<file path="config.mk">
export PLATFORM = asap7
export DESIGN_NAME = uart_tx_frame
export DESIGN_NICKNAME = d
export VERILOG_FILES = /design/src/rtl/uart_pkg.sv /design/src/rtl/uart_tx_serializer.sv /design/src/rtl/uart_tx_frame.sv
export SDC_FILE = /design/constraint.sdc
export NUM_CORES = 1
export LEC_CHECK = 0
export ABC_CLOCK_PERIOD_IN_PS = 440
export BUFFER_PORTS_ARGS = -buffer_cell BUFx4_ASAP7_75t_R
export CAP_MARGIN = 20
export CORE_MARGIN = 2.5
export CORE_UTILIZATION = 40
export CORNER = TC
export DETAILED_ROUTE_END_ITERATION = 10
export MAX_ROUTING_LAYER = M5
export PLACE_DENSITY_LB_ADDON = 0.25
export REMOVE_ABC_BUFFERS = 1
export SLEW_MARGIN = 40
export SYNTH_ARGS = -nofsm -noshare
export SYNTH_HDL_FRONTEND = slang
export SYNTH_HIERARCHICAL = 1
export SYNTH_MINIMUM_KEEP_SIZE = 0
export SYNTH_SLANG_ARGS = --single-unit
</file>
<file path="constraint.sdc">
# times in ps, capacitances in fF
create_clock -name CLK -period 440 [get_ports CLK]
set_input_delay 44 -clock CLK [delete_from_list [all_inputs] [get_ports CLK]]
set_output_delay 44 -clock CLK [all_outputs]
set_load 1 [all_outputs]
</file>
<file path="src/rtl/uart_pkg.sv">
// Shared UART TX types and line-level constants.
// UART_TX_TWO_STOP_EN adds the STOP2 state to the TX state enum.
package uart_pkg;

    typedef enum logic [2:0] {
        IDLE   = 3'd0,
        START  = 3'd1,
        DATA   = 3'd2,
        PARITY = 3'd3,
        STOP   = 3'd4
`ifdef UART_TX_TWO_STOP_EN
        ,
        STOP2  = 3'd5
`endif
    } tx_state_e;

    localparam logic PAR_EVEN   = 1'b0;
    localparam logic PAR_ODD    = 1'b1;
    localparam logic START_BIT  = 1'b0;
    localparam logic STOP_BIT   = 1'b1;
    localparam logic IDLE_LEVEL = 1'b1;

endpackage

</file>
<file path="src/rtl/uart_tx_serializer.sv">
// Payload shift register and data-bit counter for the UART TX framer.
// done is high during the cycle in which the last data bit is on the line.
module uart_tx_serializer #(
    parameter int DATA_WIDTH = 8
) (
    input  logic                  CLK,
    input  logic                  RST,
    input  logic                  load,
    input  logic [DATA_WIDTH-1:0] load_data,
    input  logic                  shift_en,
    output logic [DATA_WIDTH-1:0] shift_data,
    output logic                  lsb,
    output logic                  next_bit,
    output logic                  done
);

    localparam int CNT_W = (DATA_WIDTH > 1) ? $clog2(DATA_WIDTH) : 1;

    logic [DATA_WIDTH-1:0] shift_q;
    logic [CNT_W-1:0]      cnt_q;

    // The register is not shifted on the START->DATA edge, so cnt_q equals
    // the index of the data bit currently on the line.
    always_ff @(posedge CLK or negedge RST) begin
        if (!RST) begin
            shift_q <= '0;
            cnt_q   <= '0;
        end else if (load) begin
            shift_q <= load_data;
            cnt_q   <= '0;
        end else if (shift_en) begin
            shift_q <= shift_q >> 1;
            cnt_q   <= done ? '0 : cnt_q + CNT_W'(1);
        end
    end

    assign done       = (cnt_q == CNT_W'(DATA_WIDTH - 1));
    assign shift_data = shift_q;
    assign lsb        = shift_q[0];
    assign next_bit   = shift_q[1];

endmodule

</file>
<file path="src/rtl/uart_tx_frame.sv">
// UART transmit framer: start, LSB-first data, optional parity, stop bit(s).
// Define UART_TX_TWO_STOP_EN to append a second stop bit to every frame.
module uart_tx_frame
    import uart_pkg::*;
#(
    parameter int DATA_WIDTH = 8
) (
    input  logic                  CLK,
    input  logic                  RST,
    input  logic [DATA_WIDTH-1:0] P_DATA,
    input  logic                  DATA_VALID,
    input  logic                  PAR_EN,
    input  logic                  PAR_TYP,
    output logic                  TX_OUT,
    output logic                  busy
);

    tx_state_e state_q, state_d;

    logic par_en_q, par_typ_q, par_bit_q;
    logic tx_q, tx_d;
    logic busy_q, busy_d;
    logic load, shift_en;

    logic [DATA_WIDTH-1:0] ser_data;
    logic                  ser_lsb, ser_next, ser_done;

    uart_tx_serializer #(
        .DATA_WIDTH(DATA_WIDTH)
    ) u_ser (
        .CLK       (CLK),
        .RST       (RST),
        .load      (load),
        .load_data (P_DATA),
        .shift_en  (shift_en),
        .shift_data(ser_data),
        .lsb       (ser_lsb),
        .next_bit  (ser_next),
        .done      (ser_done)
    );

    always_ff @(posedge CLK or negedge RST) begin
        if (!RST) begin
            state_q   <= IDLE;
            tx_q      <= IDLE_LEVEL;
            busy_q    <= 1'b0;
            par_en_q  <= 1'b0;
            par_typ_q <= 1'b0;
            par_bit_q <= 1'b0;
        end else begin
            state_q <= state_d;
            tx_q    <= tx_d;
            busy_q  <= busy_d;
            if (load) begin
                par_en_q  <= PAR_EN;
                par_typ_q <= PAR_TYP;
            end
            // Shift register still holds the whole latched byte during START.
            if (state_q == START)
                par_bit_q <= (par_typ_q == PAR_ODD) ? ~^ser_data : ^ser_data;
        end
    end

    always_comb begin
        state_d  = state_q;
        load     = 1'b0;
        shift_en = 1'b0;
        case (state_q)
            IDLE: begin
                if (DATA_VALID) begin
                    state_d = START;
                    load    = 1'b1;
                end
            end
            START:  state_d = DATA;
            DATA: begin
                shift_en = 1'b1;
                if (ser_done)
                    state_d = par_en_q ? PARITY : STOP;
            end
            PARITY: state_d = STOP;
`ifdef UART_TX_TWO_STOP_EN
            STOP:   state_d = STOP2;
            STOP2:  state_d = IDLE;
`else
            STOP:   state_d = IDLE;
`endif
            default: state_d = IDLE;
        endcase
    end

    // Line level is decoded from the next state and registered.
    always_comb begin
        tx_d = IDLE_LEVEL;
        case (state_d)
            IDLE:   tx_d = IDLE_LEVEL;
            START:  tx_d = START_BIT;
            DATA:   tx_d = (state_q == START) ? ser_lsb : ser_next;
            PARITY: tx_d = par_bit_q;
            STOP:   tx_d = STOP_BIT;
`ifdef UART_TX_TWO_STOP_EN
            STOP2:  tx_d = STOP_BIT;
`endif
            default: tx_d = IDLE_LEVEL;
        endcase
        busy_d = (state_d != IDLE);
    end

    assign TX_OUT = tx_q;
    assign busy   = busy_q;

endmodule

</file>
Yosys cells after proc, flatten, opt, wreduce, memory -nomap -nowiden
Cells that the tools add are included.
{"block": "op_classes", "addsub": 1, "n_eq_ne": 7, "n_mux": 15, "n_reduce_logical": 5}
{"cell": "$mux 3", "n": 6}
{"cell": "$mux 8", "n": 2}
{"cell": "$eq 3x2->1 const B", "n": 4}
{"cell": "$pmux 3 s4", "n": 1}
{"cell": "$reduce_xnor 8->1", "n": 1}
{"cell": "$reduce_xor 8->1", "n": 1}
{"cell": "$eq 3x1->1 const B", "n": 2}
{"cell": "$mux 1", "n": 5}
{"cell": "$add 3x1->3 const B", "n": 1}
{"cell": "$eq 3x3->1 const B", "n": 1}
{"cell": "$logic_not 3->1", "n": 1}
{"cell": "$pmux 1 s3", "n": 1}
{"cell": "$reduce_bool 3->1", "n": 1}
{"cell": "$reduce_bool 2->1", "n": 1}
{"block": "totals", "ff_bits": 19, "input_bits": 13, "out_inout_bits": 2, "wordCells": 36}

Longest topological paths before layout
Gate-level depths: netlist of run 1.
{"block": "logic_depth", "ltp_word": 5, "ltp_mapped": 8, "ltp_nobuf": 7}

By module
Netlist of run 1, hierarchy kept.
{"module": "uart_tx_serializer", "instances": 1, "cells_each": 61, "area_per_inst_um2": 8.792, "seq_area_each_um2": 4.170}
{"module": "uart_tx_frame", "instances": 1, "cells_each": 49, "area_per_inst_um2": 7.203, "seq_area_each_um2": 3.033}

Worst setup path before layout of run 1
OpenSTA, ideal clock, no wires.
{"block": "synth_timing", "path_type": "register to register", "startpoint": "register u_ser.cnt_q[0]", "endpoint": "register tx_q, in the netlist TX_OUT", "setup_ps": 26.9, "t_arrival_ps": 217.0, "t_required_ps": 413.1, "slack_ps": 196.1, "path_stages_with_launch": 8, "n_path_buf": 1, "synth_period_minus_slack_ps": 243.9, "path_cell_list": "DFFASRHQNx1 > OR3x1 > INVx1 > AND3x1 > OA211x2 > BUFx3 > AOI211x1 > AOI22x1"}
{"block": "synth_via", "elab_chain_len": 5, "elab_cells_between_ends": 7, "cone_classes": "eq/ne (4); mux (3)"}
{"element": "start, declared", "line": "uart_tx_serializer.sv:20", "text": "logic [CNT_W-1:0] cnt_q;"}
{"element": "start signal, assigned", "line": "uart_tx_serializer.sv:33", "text": "cnt_q <= done ? '0 : cnt_q + CNT_W'(1);"}
{"element": "$eq 3x3->1 (*)", "line": "uart_tx_serializer.sv:37", "text": "assign done = (cnt_q == CNT_W'(DATA_WIDTH - 1));"}
{"element": "net ser_done", "line": "uart_tx_frame.sv:26", "text": "logic ser_lsb, ser_next, ser_done;"}
{"element": "$mux 3 (*)", "line": "uart_tx_frame.sv:78", "text": "if (ser_done)"}
{"element": "$pmux 3 s4 (*)", "line": "uart_tx_frame.sv:68", "text": "case (state_q)"}
{"element": "net state_d[0]", "line": "uart_tx_frame.sv:18", "text": "tx_state_e state_q, state_d;"}
{"element": "$eq 3x2->1 or $eq 3x1->1 (tied branches)", "line": "uart_tx_frame.sv:95", "text": "case (state_d)"}
{"element": "$pmux 1 s3 (*)", "line": "uart_tx_frame.sv:95"}
{"element": "net tx_d", "line": "uart_tx_frame.sv:21", "text": "logic tx_q, tx_d;"}
{"element": "end signal, assigned", "line": "uart_tx_frame.sv:52", "text": "tx_q <= tx_d;"}
{"element": "end, declared", "line": "uart_tx_frame.sv:21"}
Mark *: on every way through the listed nets, which the timed path passes. The rest lies on a longest branch.
A chain may end at the register's enable or synchronous reset.

Worst setup path in the final report of run 1
{"block": "layout_timing", "startpoint": "register state_q[1]", "endpoint": "register u_ser.shift_q[0], in the netlist u_ser/shift_data[0]"}
{"block": "layout_via", "elab_chain_len": 3, "elab_cells_between_ends": 6, "cone_classes": "eq/ne (1); mux (3); reduce/logical (2)"}
{"element": "start, declared", "line": "uart_tx_frame.sv:18"}
{"element": "start signal, assigned", "line": "uart_tx_frame.sv:51", "text": "state_q <= state_d;"}
{"element": "$eq 3x2->1 or $logic_not 3->1 (tied branches)", "line": "uart_tx_frame.sv:68"}
{"element": "$mux 1", "line": "uart_tx_frame.sv:68"}
{"element": "$reduce_bool 2->1 (no source line) or $mux 8 (tied branches)"}
{"element": "end signal, assigned", "line": "uart_tx_serializer.sv:29", "text": "shift_q <= load_data;"}
{"element": "end signal, assigned", "line": "uart_tx_serializer.sv:32", "text": "shift_q <= shift_q >> 1;"}
{"element": "end, declared", "line": "uart_tx_serializer.sv:19", "text": "logic [DATA_WIDTH-1:0] shift_q;"}
Several ways; a longest one is shown, not always the timed one.

==> impl_metrics.env, run 1 <==
export IMPL_n_antenna_cell=0
export IMPL_syn_area_per_cell_sq_um=0.1454
export IMPL_cts_root_buf="BUFx2"
export IMPL_crit_buf_inv=2
export IMPL_period_share_pct=62.94
export IMPL_critPathCaptureType="register"
export IMPL_die_area_sq_um=128.2
export IMPL_drive_above_1_share_pct=34.53
export IMPL_clk_transition_reported_paths_ps=31
export IMPL_cts_sinks=19
export IMPL_synth_seq_cells=19
export IMPL_finClkSkew_ps=4.412
export IMPL_die_x_microns=11.32
export IMPL_wl_m4_microns=30
export IMPL_setup_violations=0
export IMPL_core_rowCount=22
export IMPL_firstDrtPassIters=3
export IMPL_port_buffers=14
export IMPL_cts_setup_buffers=0
export IMPL_peakVddDrop_mv=4.016
export IMPL_fin_nets=153
export IMPL_finalCriticalPeriod_ps=276.9
export IMPL_synthAdderAreaFrac_pct=0
export IMPL_areaGrowthSynthToFinish_pct=17.78
export IMPL_synth_cells=110
export IMPL_core_sq_um=37.21
export IMPL_synth_comb_area_leader="compound AO/OA/AOI/OAI gates"
export IMPL_fillerInstances=200
export IMPL_grt_overflow=0
export IMPL_critPathMaxFanout=15
export IMPL_ys_seq_area_share_pct=45.03
export IMPL_cts_resized=0
export IMPL_start_kind="register"
export IMPL_synth_simple_area_share_pct=14.86
export IMPL_start_util_pct=42.99
export IMPL_whs_ps=12.76
export IMPL_synth_compound_area_share_pct=18.60
export IMPL_clock_fmax_mhz=3611
export IMPL_crit_type="register to register"
export IMPL_finalNonFillerCells=183
export IMPL_slowest_stage="DFFASRHQNx1"
export IMPL_cts_htree_levels=1
export IMPL_clockBufferDepth=2
export IMPL_hp_class="input pin to asynchronous set/reset pin"
export IMPL_crit_chain="AND2x2, AND3x1, BUFx3, INVx1, OA211x2, AO21x2"
export IMPL_groute_usage_overall_pct=3.456
export IMPL_first_iter_violations=46
export IMPL_clock_latency_ps=46
export IMPL_io_pins=15
export IMPL_power_mw=0.3224
export IMPL_vias=996
export IMPL_hold_buffers=1
export IMPL_wl_per_cell_microns=1.448
export IMPL_wirelength_microns=265
export IMPL_setup_tns_ps=0
export IMPL_max_slew_margin_pct=52.70
export IMPL_max_cap_violations=0
export IMPL_yosysUniqueCellTypes=25
export IMPL_crit_family="compound AO/OA/AOI/OAI gates"
export IMPL_grt_pass1_vias=934
export IMPL_rsz0062_at_grt="false"
export IMPL_wl_m2_microns=98
export IMPL_stdcell_area_sq_um=18.84
export IMPL_routabilityCongestion=0.5321
export IMPL_slew_violations=0
export IMPL_placed_cells=178
export IMPL_grt_pass1_wl_microns=433
export IMPL_placed_cell_area_sq_um=18.47
export IMPL_dpl_hpwl_microns=201.1
export IMPL_power_leakage_nw=11.46
export IMPL_synthXorXnorAreaFrac_pct=9.298
export IMPL_power_density_nw_per_um2=17120
export IMPL_hold_viol=0
export IMPL_yosys_warnings=33
export IMPL_detail_route_antenna_nets=0
export IMPL_m3_length_microns=128
export IMPL_grt_max_degree=20
export IMPL_syn_area_sq_um=15.99
export IMPL_critPathArrivalTime_ps=321
export IMPL_status="finished clean"
export IMPL_top_layer_used="M5"
export IMPL_critPathMaxStageDelay_ps=72
export IMPL_route_detailed_drc=0
export IMPL_cts_tree="built"
export IMPL_die_h_microns=11.32
export IMPL_tightest_slew_ps=151.4
export IMPL_vias_per_cell=5.443
export IMPL_required_ps=484
export IMPL_cts_buffers=3
## area by class of cell
type	count	area, sq um	area share (%)
Inverter	18	0.8019	4.257
Sequential cell	19	7.203	38.24
Multi-Input combinational cell	63	6.838	36.30
Clock buffer	4	0.2916	1.548
Tap cell	44	1.283	6.811
Tie cell	19	0.8311	4.412
Timing Repair Buffer	16	1.589	8.437
## path summary, 6_finish.rpt
kind,start,cells past startpoint,endpoint,slack [ps]
max,state_q[1],6,u_ser/shift_data[0],163
min,RST,2,busy,13
max reg2reg,state_q[1],6,u_ser/shift_data[0],163
min reg2reg,par_bit_q,3,TX_OUT,74
max in group asynchronous,RST,2,TX_OUT,388
min in group CLK,P_DATA[4],2,u_ser/shift_data[4],19
## logic make-up after synthesis
group           count (synthesis)
compound gates                 27
xor+xnor                        9
buf+inv                        26
flops                          19
other cells                     2
simple gates                   27
## state kept, by name (all words and copies together) (netlist names)
name	count
u_ser/shift_data	8
state_q	3
u_ser/cnt_q	3
TX_OUT	1
busy	1
par_bit_q	1
par_en_q	1
par_typ_q	1
## cell usage in the layout (no fill, tap or decap), types with 2 or more instances in the layout
master | synthesis | final
AND2x2 | 3 | 3
OA21x2 | 2 | 2
XNOR2x2 | 5 | 5
BUFx4 | 0 | 14
TIEHIx1 | 2 | 19
OA211x2 | 9 | 9
NAND2x1 | 10 | 10
OR3x1 | 2 | 2
AND3x1 | 6 | 6
NOR2x1 | 5 | 5
INVx1 | 17 | 17
DFFASRHQNx1 | 19 | 19
XNOR2x1 | 3 | 3
BUFx2 | 3 | 5
AO21x2 | 7 | 7
AO21x1 | 5 | 5
## metrics by stage
step / setup WS, ps / util [%]
floorplan: 163.3 / -
global placement: 169.9 / 49.65
detailed placement: 166.9 / 49.65
CTS: 164.4 / 50.63
global route: 153.0 / 50.63
finish: 163.1 / 50.63
## metal layers
| layer | global-route usage, % | up-vias |
|---|---|---|
| M1 | - | 385 |
| M7 | - | - |
| M4 | 2.139 | 7 |
| M5 | 0.4892 | 0 |
| M6 | - | 0 |
| M3 | 5.160 | 39 |
| M2 | 5.177 | 565 |
## synthesized netlist by cell type
library cell | number | area, sq um
NAND2x1 | 10 | 0.8748
XNOR2x1 | 3 | 0.5249
AO21x2 | 7 | 0.7144
BUFx2 | 3 | 0.2187
AND2x2 | 3 | 0.2624
TIEHIx1 | 2 | 0.08748
XNOR2x2 | 5 | 0.8019
XOR2x2 | 1 | 0.1604
OA21x2 | 2 | 0.2041
AOI211x1 | 1 | 0.1750
INVx1 | 17 | 0.7436
BUFx12f | 2 | 0.5249
AND4x1 | 1 | 0.1021
OAI21x1 | 1 | 0.1166
AOI22x1 | 1 | 0.1458
INVx2 | 1 | 0.05832
AO22x1 | 1 | 0.1312
NOR2x1 | 5 | 0.4374
BUFx6f | 1 | 0.1458
OA211x2 | 9 | 1.050
BUFx3 | 2 | 0.1750
AO21x1 | 5 | 0.4374
OR3x1 | 2 | 0.1750
AND3x1 | 6 | 0.5249
DFFASRHQNx1 | 19 | 7.203
## power breakdown
group / total (mW) / switching (mW) / internal [mW]
clock network: 0.0250 / 0.0157 / 0.00930
logic: 0.191 / 0.0822 / 0.109
registers: 0.106 / 0.0204 / 0.0860
Power figures use the tool's default switching activity.
==> inputs of run 2 (changes only) <==
- ABC_AREA: default -> 1
- ABC_CLOCK_PERIOD_IN_PS: 440 -> 275
- clock period: 440 -> 275 ps (I/O delays scaled with it)
==> impl_metrics.env, run 2 <==
export IMPL_areaGrowthSynthToFinish_pct=19.64
export IMPL_clockBufferDepth=2
export IMPL_hold_viol=0
export IMPL_pre_cts_ws_ps=29.41
export IMPL_hp_class="input pin to register"
export IMPL_fin_ws_ps=29.18
export IMPL_peakVddDrop_mv=6.324
export IMPL_wl_m4_microns=19
export IMPL_max_cap_violations=0
export IMPL_critPathMaxFanout=4
export IMPL_route_detailed_drc=0
export IMPL_async_flop_share_pct=100.0
export IMPL_max_slew_margin_pct=68.58
export IMPL_setup_violations=0
export IMPL_synth_most_common_cell="INVx1"
export IMPL_die_x_microns=11.63
export IMPL_cts_htree_levels=1
export IMPL_io_pins=15
export IMPL_groute_usage_overall_pct=3.663
export IMPL_layout_common_cells="INVx1, DFFASRHQNx1, TIEHIx1, BUFx4, NAND2x1"
export IMPL_cts_buffers=3
export IMPL_firstDrtPassIters=2
export IMPL_detail_route_antenna_nets=0
export IMPL_cts_root_buf="BUFx2"
export IMPL_start_kind="register"
export IMPL_synth_seq_cells=19
export IMPL_tightest_slew_ps=100.5
export IMPL_period_share_pct=89.39
export IMPL_netSwitchingPower_mw=0.2179
export IMPL_rsz0062_at_grt="false"
export IMPL_synth_area_leaders="DFFASRHQNx1, NAND2x1, INVx1, NOR2x1, XOR2x2"
export IMPL_crit_type="register to register"
export IMPL_syn_area_per_cell_sq_um=0.1364
export IMPL_clock_latency_ps=46
export IMPL_finalCriticalPeriod_ps=245.8
export IMPL_finalNonFillerCells=211
export IMPL_swShare_pct=42.31
export IMPL_critPathCaptureType="register"
export IMPL_die_area_sq_um=135.3
export IMPL_status="finished clean"
export IMPL_syn_area_sq_um=17.60
export IMPL_placed_cells=203
export IMPL_ys_seq_area_share_pct=40.93
export IMPL_start_util_pct=43.02
export IMPL_vias=1090
export IMPL_largest_reg_flops=8
export IMPL_grt_pass1_vias=1109
export IMPL_cts_sinks=19
export IMPL_cts_tree="built"
export IMPL_die_h_microns=11.63
export IMPL_first_iter_violations=11
export IMPL_synth_largest_area_cell="DFFASRHQNx1"
export IMPL_routabilityCongestion=0.5133
export IMPL_final_common_cell="INVx1"
export IMPL_power_leakage_nw=13.74
export IMPL_power_density_nw_per_um2=24460
export IMPL_dpl_hpwl_microns=236.5
export IMPL_power_internal_mw=0.2970
export IMPL_clock_fmax_mhz=4068
export IMPL_port_buffers=14
export IMPL_synth_top_area_share_pct=40.93
export IMPL_m3_length_microns=140
export IMPL_synth_cells=129
export IMPL_grt_max_degree=19
export IMPL_finClkSkew_ps=4.207
export IMPL_grt_pass1_wl_microns=498
export IMPL_pwr_share_comb_pct=63.5
export IMPL_yosys_top_cells_count="INVx1, DFFASRHQNx1, NAND2x1, NOR2x1, AO21x1"
export IMPL_wirelength_microns=292
export IMPL_power_mw=0.5149
export IMPL_drive_above_1_share_pct=35.15
export IMPL_pwr_share_seq_pct=28.8
export IMPL_core_sq_um=40.91
export IMPL_synthFlopType="DFFASRHQNx1"
export IMPL_yosys_warnings=33
export IMPL_cts_setup_buffers=0
export IMPL_clk_transition_reported_paths_ps=33
export IMPL_critPathArrivalTime_ps=288
export IMPL_slew_violations=0
export IMPL_wl_per_cell_microns=1.384
export IMPL_vias_per_cell=5.166
export IMPL_yosysUniqueCellTypes=27
export IMPL_wl_m2_microns=105
export IMPL_required_ps=317
export IMPL_n_antenna_cell=0
export IMPL_p_clk_share_pct=7.7
export IMPL_fin_nets=179
export IMPL_setup_tns_ps=0
export IMPL_core_rowCount=23
export IMPL_grt_overflow=0
==> run 2: changes by cell type in the layout (fill, tap and decap cells not counted), sizes merged, moves of 3 or more <==
cell and delta:
AND2 +5, AND3 -3, AOI21 +5, BUF +6, INV +4, NAND2 +7, NOR2 +7, OA211 -9
OAI21 +3, OR2 +3, XNOR2 -6, XOR2 +4
==> run 2: repair_timing <==
item                                   in CTS  in global routing
resized for setup                           0                  0
hold buffers                                4                  0
endpoints found under the hold margin      19                  0
==> run 2: worst max-delay path, stage by stage (launching register included) <==
cell and delay, ps:
DFFASRHQNx1 73, NOR2x1 23, NAND2x1 19, INVx1 21
NAND2x1 21, OAI21x1 13, AO21x1 37, OR3x1 35
==> run 2: final timing paths <==
| path | from | endpoint | slack, ps | depth (start not counted) |
|---|---|---|---|---|
| worst max-delay path | u_ser/cnt_q[0] | busy | 29 | 7 |
| min in group asynchronous | RST | TX_OUT | 17 | 4 |
| max in group asynchronous | RST | par_en_q | 192 | 5 |
| worst max register to register | u_ser/cnt_q[0] | busy | 29 | 7 |
| worst min register to register | u_ser/shift_data[6] | u_ser/shift_data[5] | 55 | 1 |
| worst min-delay path | P_DATA[7] | u_ser/shift_data[7] | 4 | 2 |
==> run 2: cells by family (layout without fill, tap and decap cells) <==
kind of cell / after synthesis / after routing / synth area share, %
flops: 19 / 19 / 40.93
simple gates: 45 / 45 / 24.52
compound gates: 27 / 27 / 16.32
other cells: 2 / 19 / 0.4971
xor+xnor: 7 / 7 / 6.379
buf+inv: 29 / 48 / 11.35
==> run 2: power groups by stage <==
stage / clock (mW) / sequential (mW) / combinational (mW)
floorplan: 0 / 0.152 / 0.281
global placement: 0 / 0.151 / 0.325
detailed placement: 0 / 0.151 / 0.328
CTS: 0.0404 / 0.149 / 0.330
global route: 0.0421 / 0.151 / 0.345
finish: 0.0395 / 0.148 / 0.327
==> run 2: layout make-up <==
type | count | area [sq um]
Multi-Input combinational cell | 79 | 8.311
Inverter | 22 | 1.006
Tie cell | 19 | 0.8311
Sequential cell | 19 | 7.203
Fill cell | 233 | 19.86
Timing Repair Buffer | 22 | 2.070
Tap cell | 46 | 1.341
Clock buffer | 4 | 0.2916
==> run 2: layer usage <==
| metal | global-route usage (%) | share of wire, % | vias up |
|---|---|---|---|
| M7 | - | 0 | - |
| M6 | - | 0 | 0 |
| M5 | 1.710 | 9.2 | 0 |
| M4 | 0.9406 | 6.5 | 15 |
| M3 | 5.498 | 48 | 43 |
| M2 | 5.610 | 36 | 588 |
| M1 | - | - | 444 |
==> run 2: per-stage QoR <==
step                utilization [%]  hold WS [ps]  area (sq um)
floorplan                         -        0.8324         17.35
global placement              50.04         37.59         20.47
detailed placement            50.04         37.60         20.47
CTS                           51.46         3.935         21.05
global route                  51.46         2.649         21.05
finish                        51.46         4.140         21.05
==> inputs of run 3 (changes only) <==
- BUFFER_PORTS_ARGS: -buffer_cell BUFx4_ASAP7_75t_R -> default
- DONT_BUFFER_PORTS: default -> 1
==> impl_metrics.env, run 3 (synthesis results as in run 2) <==
export IMPL_status="finished, violations left"
export IMPL_violations="hold timing"
export IMPL_hold_buffers=13
export IMPL_cts_setup_buffers=0
export IMPL_cts_tree="built"
export IMPL_finClkSkew_ps=4.793
export IMPL_fin_nets=176
export IMPL_power_density_nw_per_um2=25560
export IMPL_dpl_hpwl_microns=235.9
export IMPL_groute_usage_overall_pct=3.629
export IMPL_seq_area_sq_um=7.203
export IMPL_setup_worst_path_start="state_q[1]"
export IMPL_m3_length_microns=143
export IMPL_vias_per_cell=5.207
export IMPL_areaGrowthSynthToFinish_pct=16.74
export IMPL_detail_route_antenna_nets=0
export IMPL_hold_viol=4
export IMPL_slew_violations=0
export IMPL_routabilityCongestion=0.5435
export IMPL_port_buffers=0
export IMPL_die_x_microns=11.63
export IMPL_whs_ps=-1.608
export IMPL_clock_fmax_mhz=3867
export IMPL_grt_max_degree=20
export IMPL_critPathMaxStageDelay_ps=78
export IMPL_vias=1083
export IMPL_crit_chain="AND4x1, NOR2x2, AND2x2, NOR2x1"
export IMPL_largest_reg_flops=8
export IMPL_top_layer_used="M5"
export IMPL_final_common_cell="INVx1"
export IMPL_n_antenna_cell=0
export IMPL_reg2reg_from="state_q[1]"
export IMPL_r2r_slack_ps=16
export IMPL_core_rowCount=23
export IMPL_die_area_sq_um=135.3
export IMPL_layout_common_cells="INVx1, DFFASRHQNx1, TIEHIx1, BUFx2, NAND2x1"
export IMPL_setup_violations=0
export IMPL_rsz0062_at_grt="false"
export IMPL_hp_class="input pin to asynchronous set/reset pin"
export IMPL_start_kind="register"
export IMPL_grt_pass1_vias=1081
export IMPL_cts_buffers=3
export IMPL_clockBufferDepth=2
export IMPL_route_detailed_drc=0
export IMPL_period_share_pct=94.02
export IMPL_cts_sinks=19
export IMPL_core_sq_um=40.91
export IMPL_required_ps=306
export IMPL_worstReg2RegEnd="u_ser/shift_data[1]"
export IMPL_wl_m4_microns=20
export IMPL_fillerInstances=242
export IMPL_first_iter_violations=15
export IMPL_power_leakage_nw=12.92
export IMPL_clock_latency_ps=47
export IMPL_critPathCaptureType="register"
export IMPL_crit_type="register to register"
export IMPL_wl_m2_microns=104
export IMPL_grt_pass1_wl_microns=488
export IMPL_io_pins=15
export IMPL_grt_overflow=0
export IMPL_cts_htree_levels=1
export IMPL_peakVddDrop_mv=6.978
export IMPL_crit_family="simple AND/OR/NAND/NOR gates"
export IMPL_setup_tns_ps=0
export IMPL_cts_root_buf="BUFx2"
export IMPL_critPathMaxFanout=10
export IMPL_slowest_stage="AND4x1"
export IMPL_max_slew_margin_pct=67.46
export IMPL_clk_transition_reported_paths_ps=36
export IMPL_start_util_pct=43.02
export IMPL_crit_buf_inv=0
export IMPL_tightest_slew_ps=104.1
export IMPL_placed_cell_area_sq_um=18.95
export IMPL_drive_above_1_share_pct=33.95
export IMPL_finalCriticalPeriod_ps=258.6
export IMPL_r2r_cells=4
export IMPL_firstDrtPassIters=2
export IMPL_wirelength_microns=293
export IMPL_critPathArrivalTime_ps=290
export IMPL_stdcell_area_sq_um=20.54
export IMPL_max_cap_violations=0
export IMPL_cts_resized=0
export IMPL_wl_per_cell_microns=1.409
export IMPL_die_h_microns=11.63
export IMPL_multi_input_area_sq_um=8.311
run 3: layer usage:
| layer | global-route usage [%] | vias to the layer above |
|---|---|---|
| M7 | - | - |
| M6 | - | 0 |
| M5 | 1.470 | 0 |
| M4 | 1.088 | 13 |
| M3 | 5.409 | 49 |
| M2 | 5.653 | 583 |
| M1 | - | 438 |
run 3: report_power, final:
part	internal [mW]	switching [mW]	total [mW]
clock network	0.0265	0.0266	0.0531
logic	0.149	0.171	0.320
registers	0.130	0.0222	0.152
run 3: area by class of cell:
class	count	share of cell area [%]
Inverter	22	4.897
Multi-Input combinational cell	79	40.45
Tap cell	46	6.529
Sequential cell	19	35.06
Tie cell	19	4.045
Timing Repair Buffer	19	6.955
Clock buffer	4	2.058
run 3: worst register-to-register path: cells and delay by family (launching register included):
family | cells | stage delay (ps)
flops | 1 | 76
simple gates | 4 | 168
run 3: through the flow:
step           cells  power, mW  hold slack, ps  util [%]  setup WS [ps]
2_1_floorplan    139     0.4330          0.8324         -          15.83
3_3_place_gp     188     0.4606           4.032     46.33          26.35
3_5_place_dp     188     0.4650           4.251     46.33          21.15
4_1_cts          205     0.5276          0.7863     49.68          16.27
5_1_grt          208     0.5482          0.1128     50.21          8.411
6_report         208     0.5250          -1.608     50.21          16.43
run 3: worst max-delay path by stage:
stage	endpoint	slack, ps	depth (start not counted)
after global routing	u_ser/shift_data[1]	8	4
after CTS	u_ser/shift_data[1]	16	4
after floorplan	u_ser/shift_data[1]	16	4
after global placement	u_ser/shift_data[1]	26	4
after detailed placement	u_ser/shift_data[1]	21	4
final	u_ser/shift_data[1]	16	4
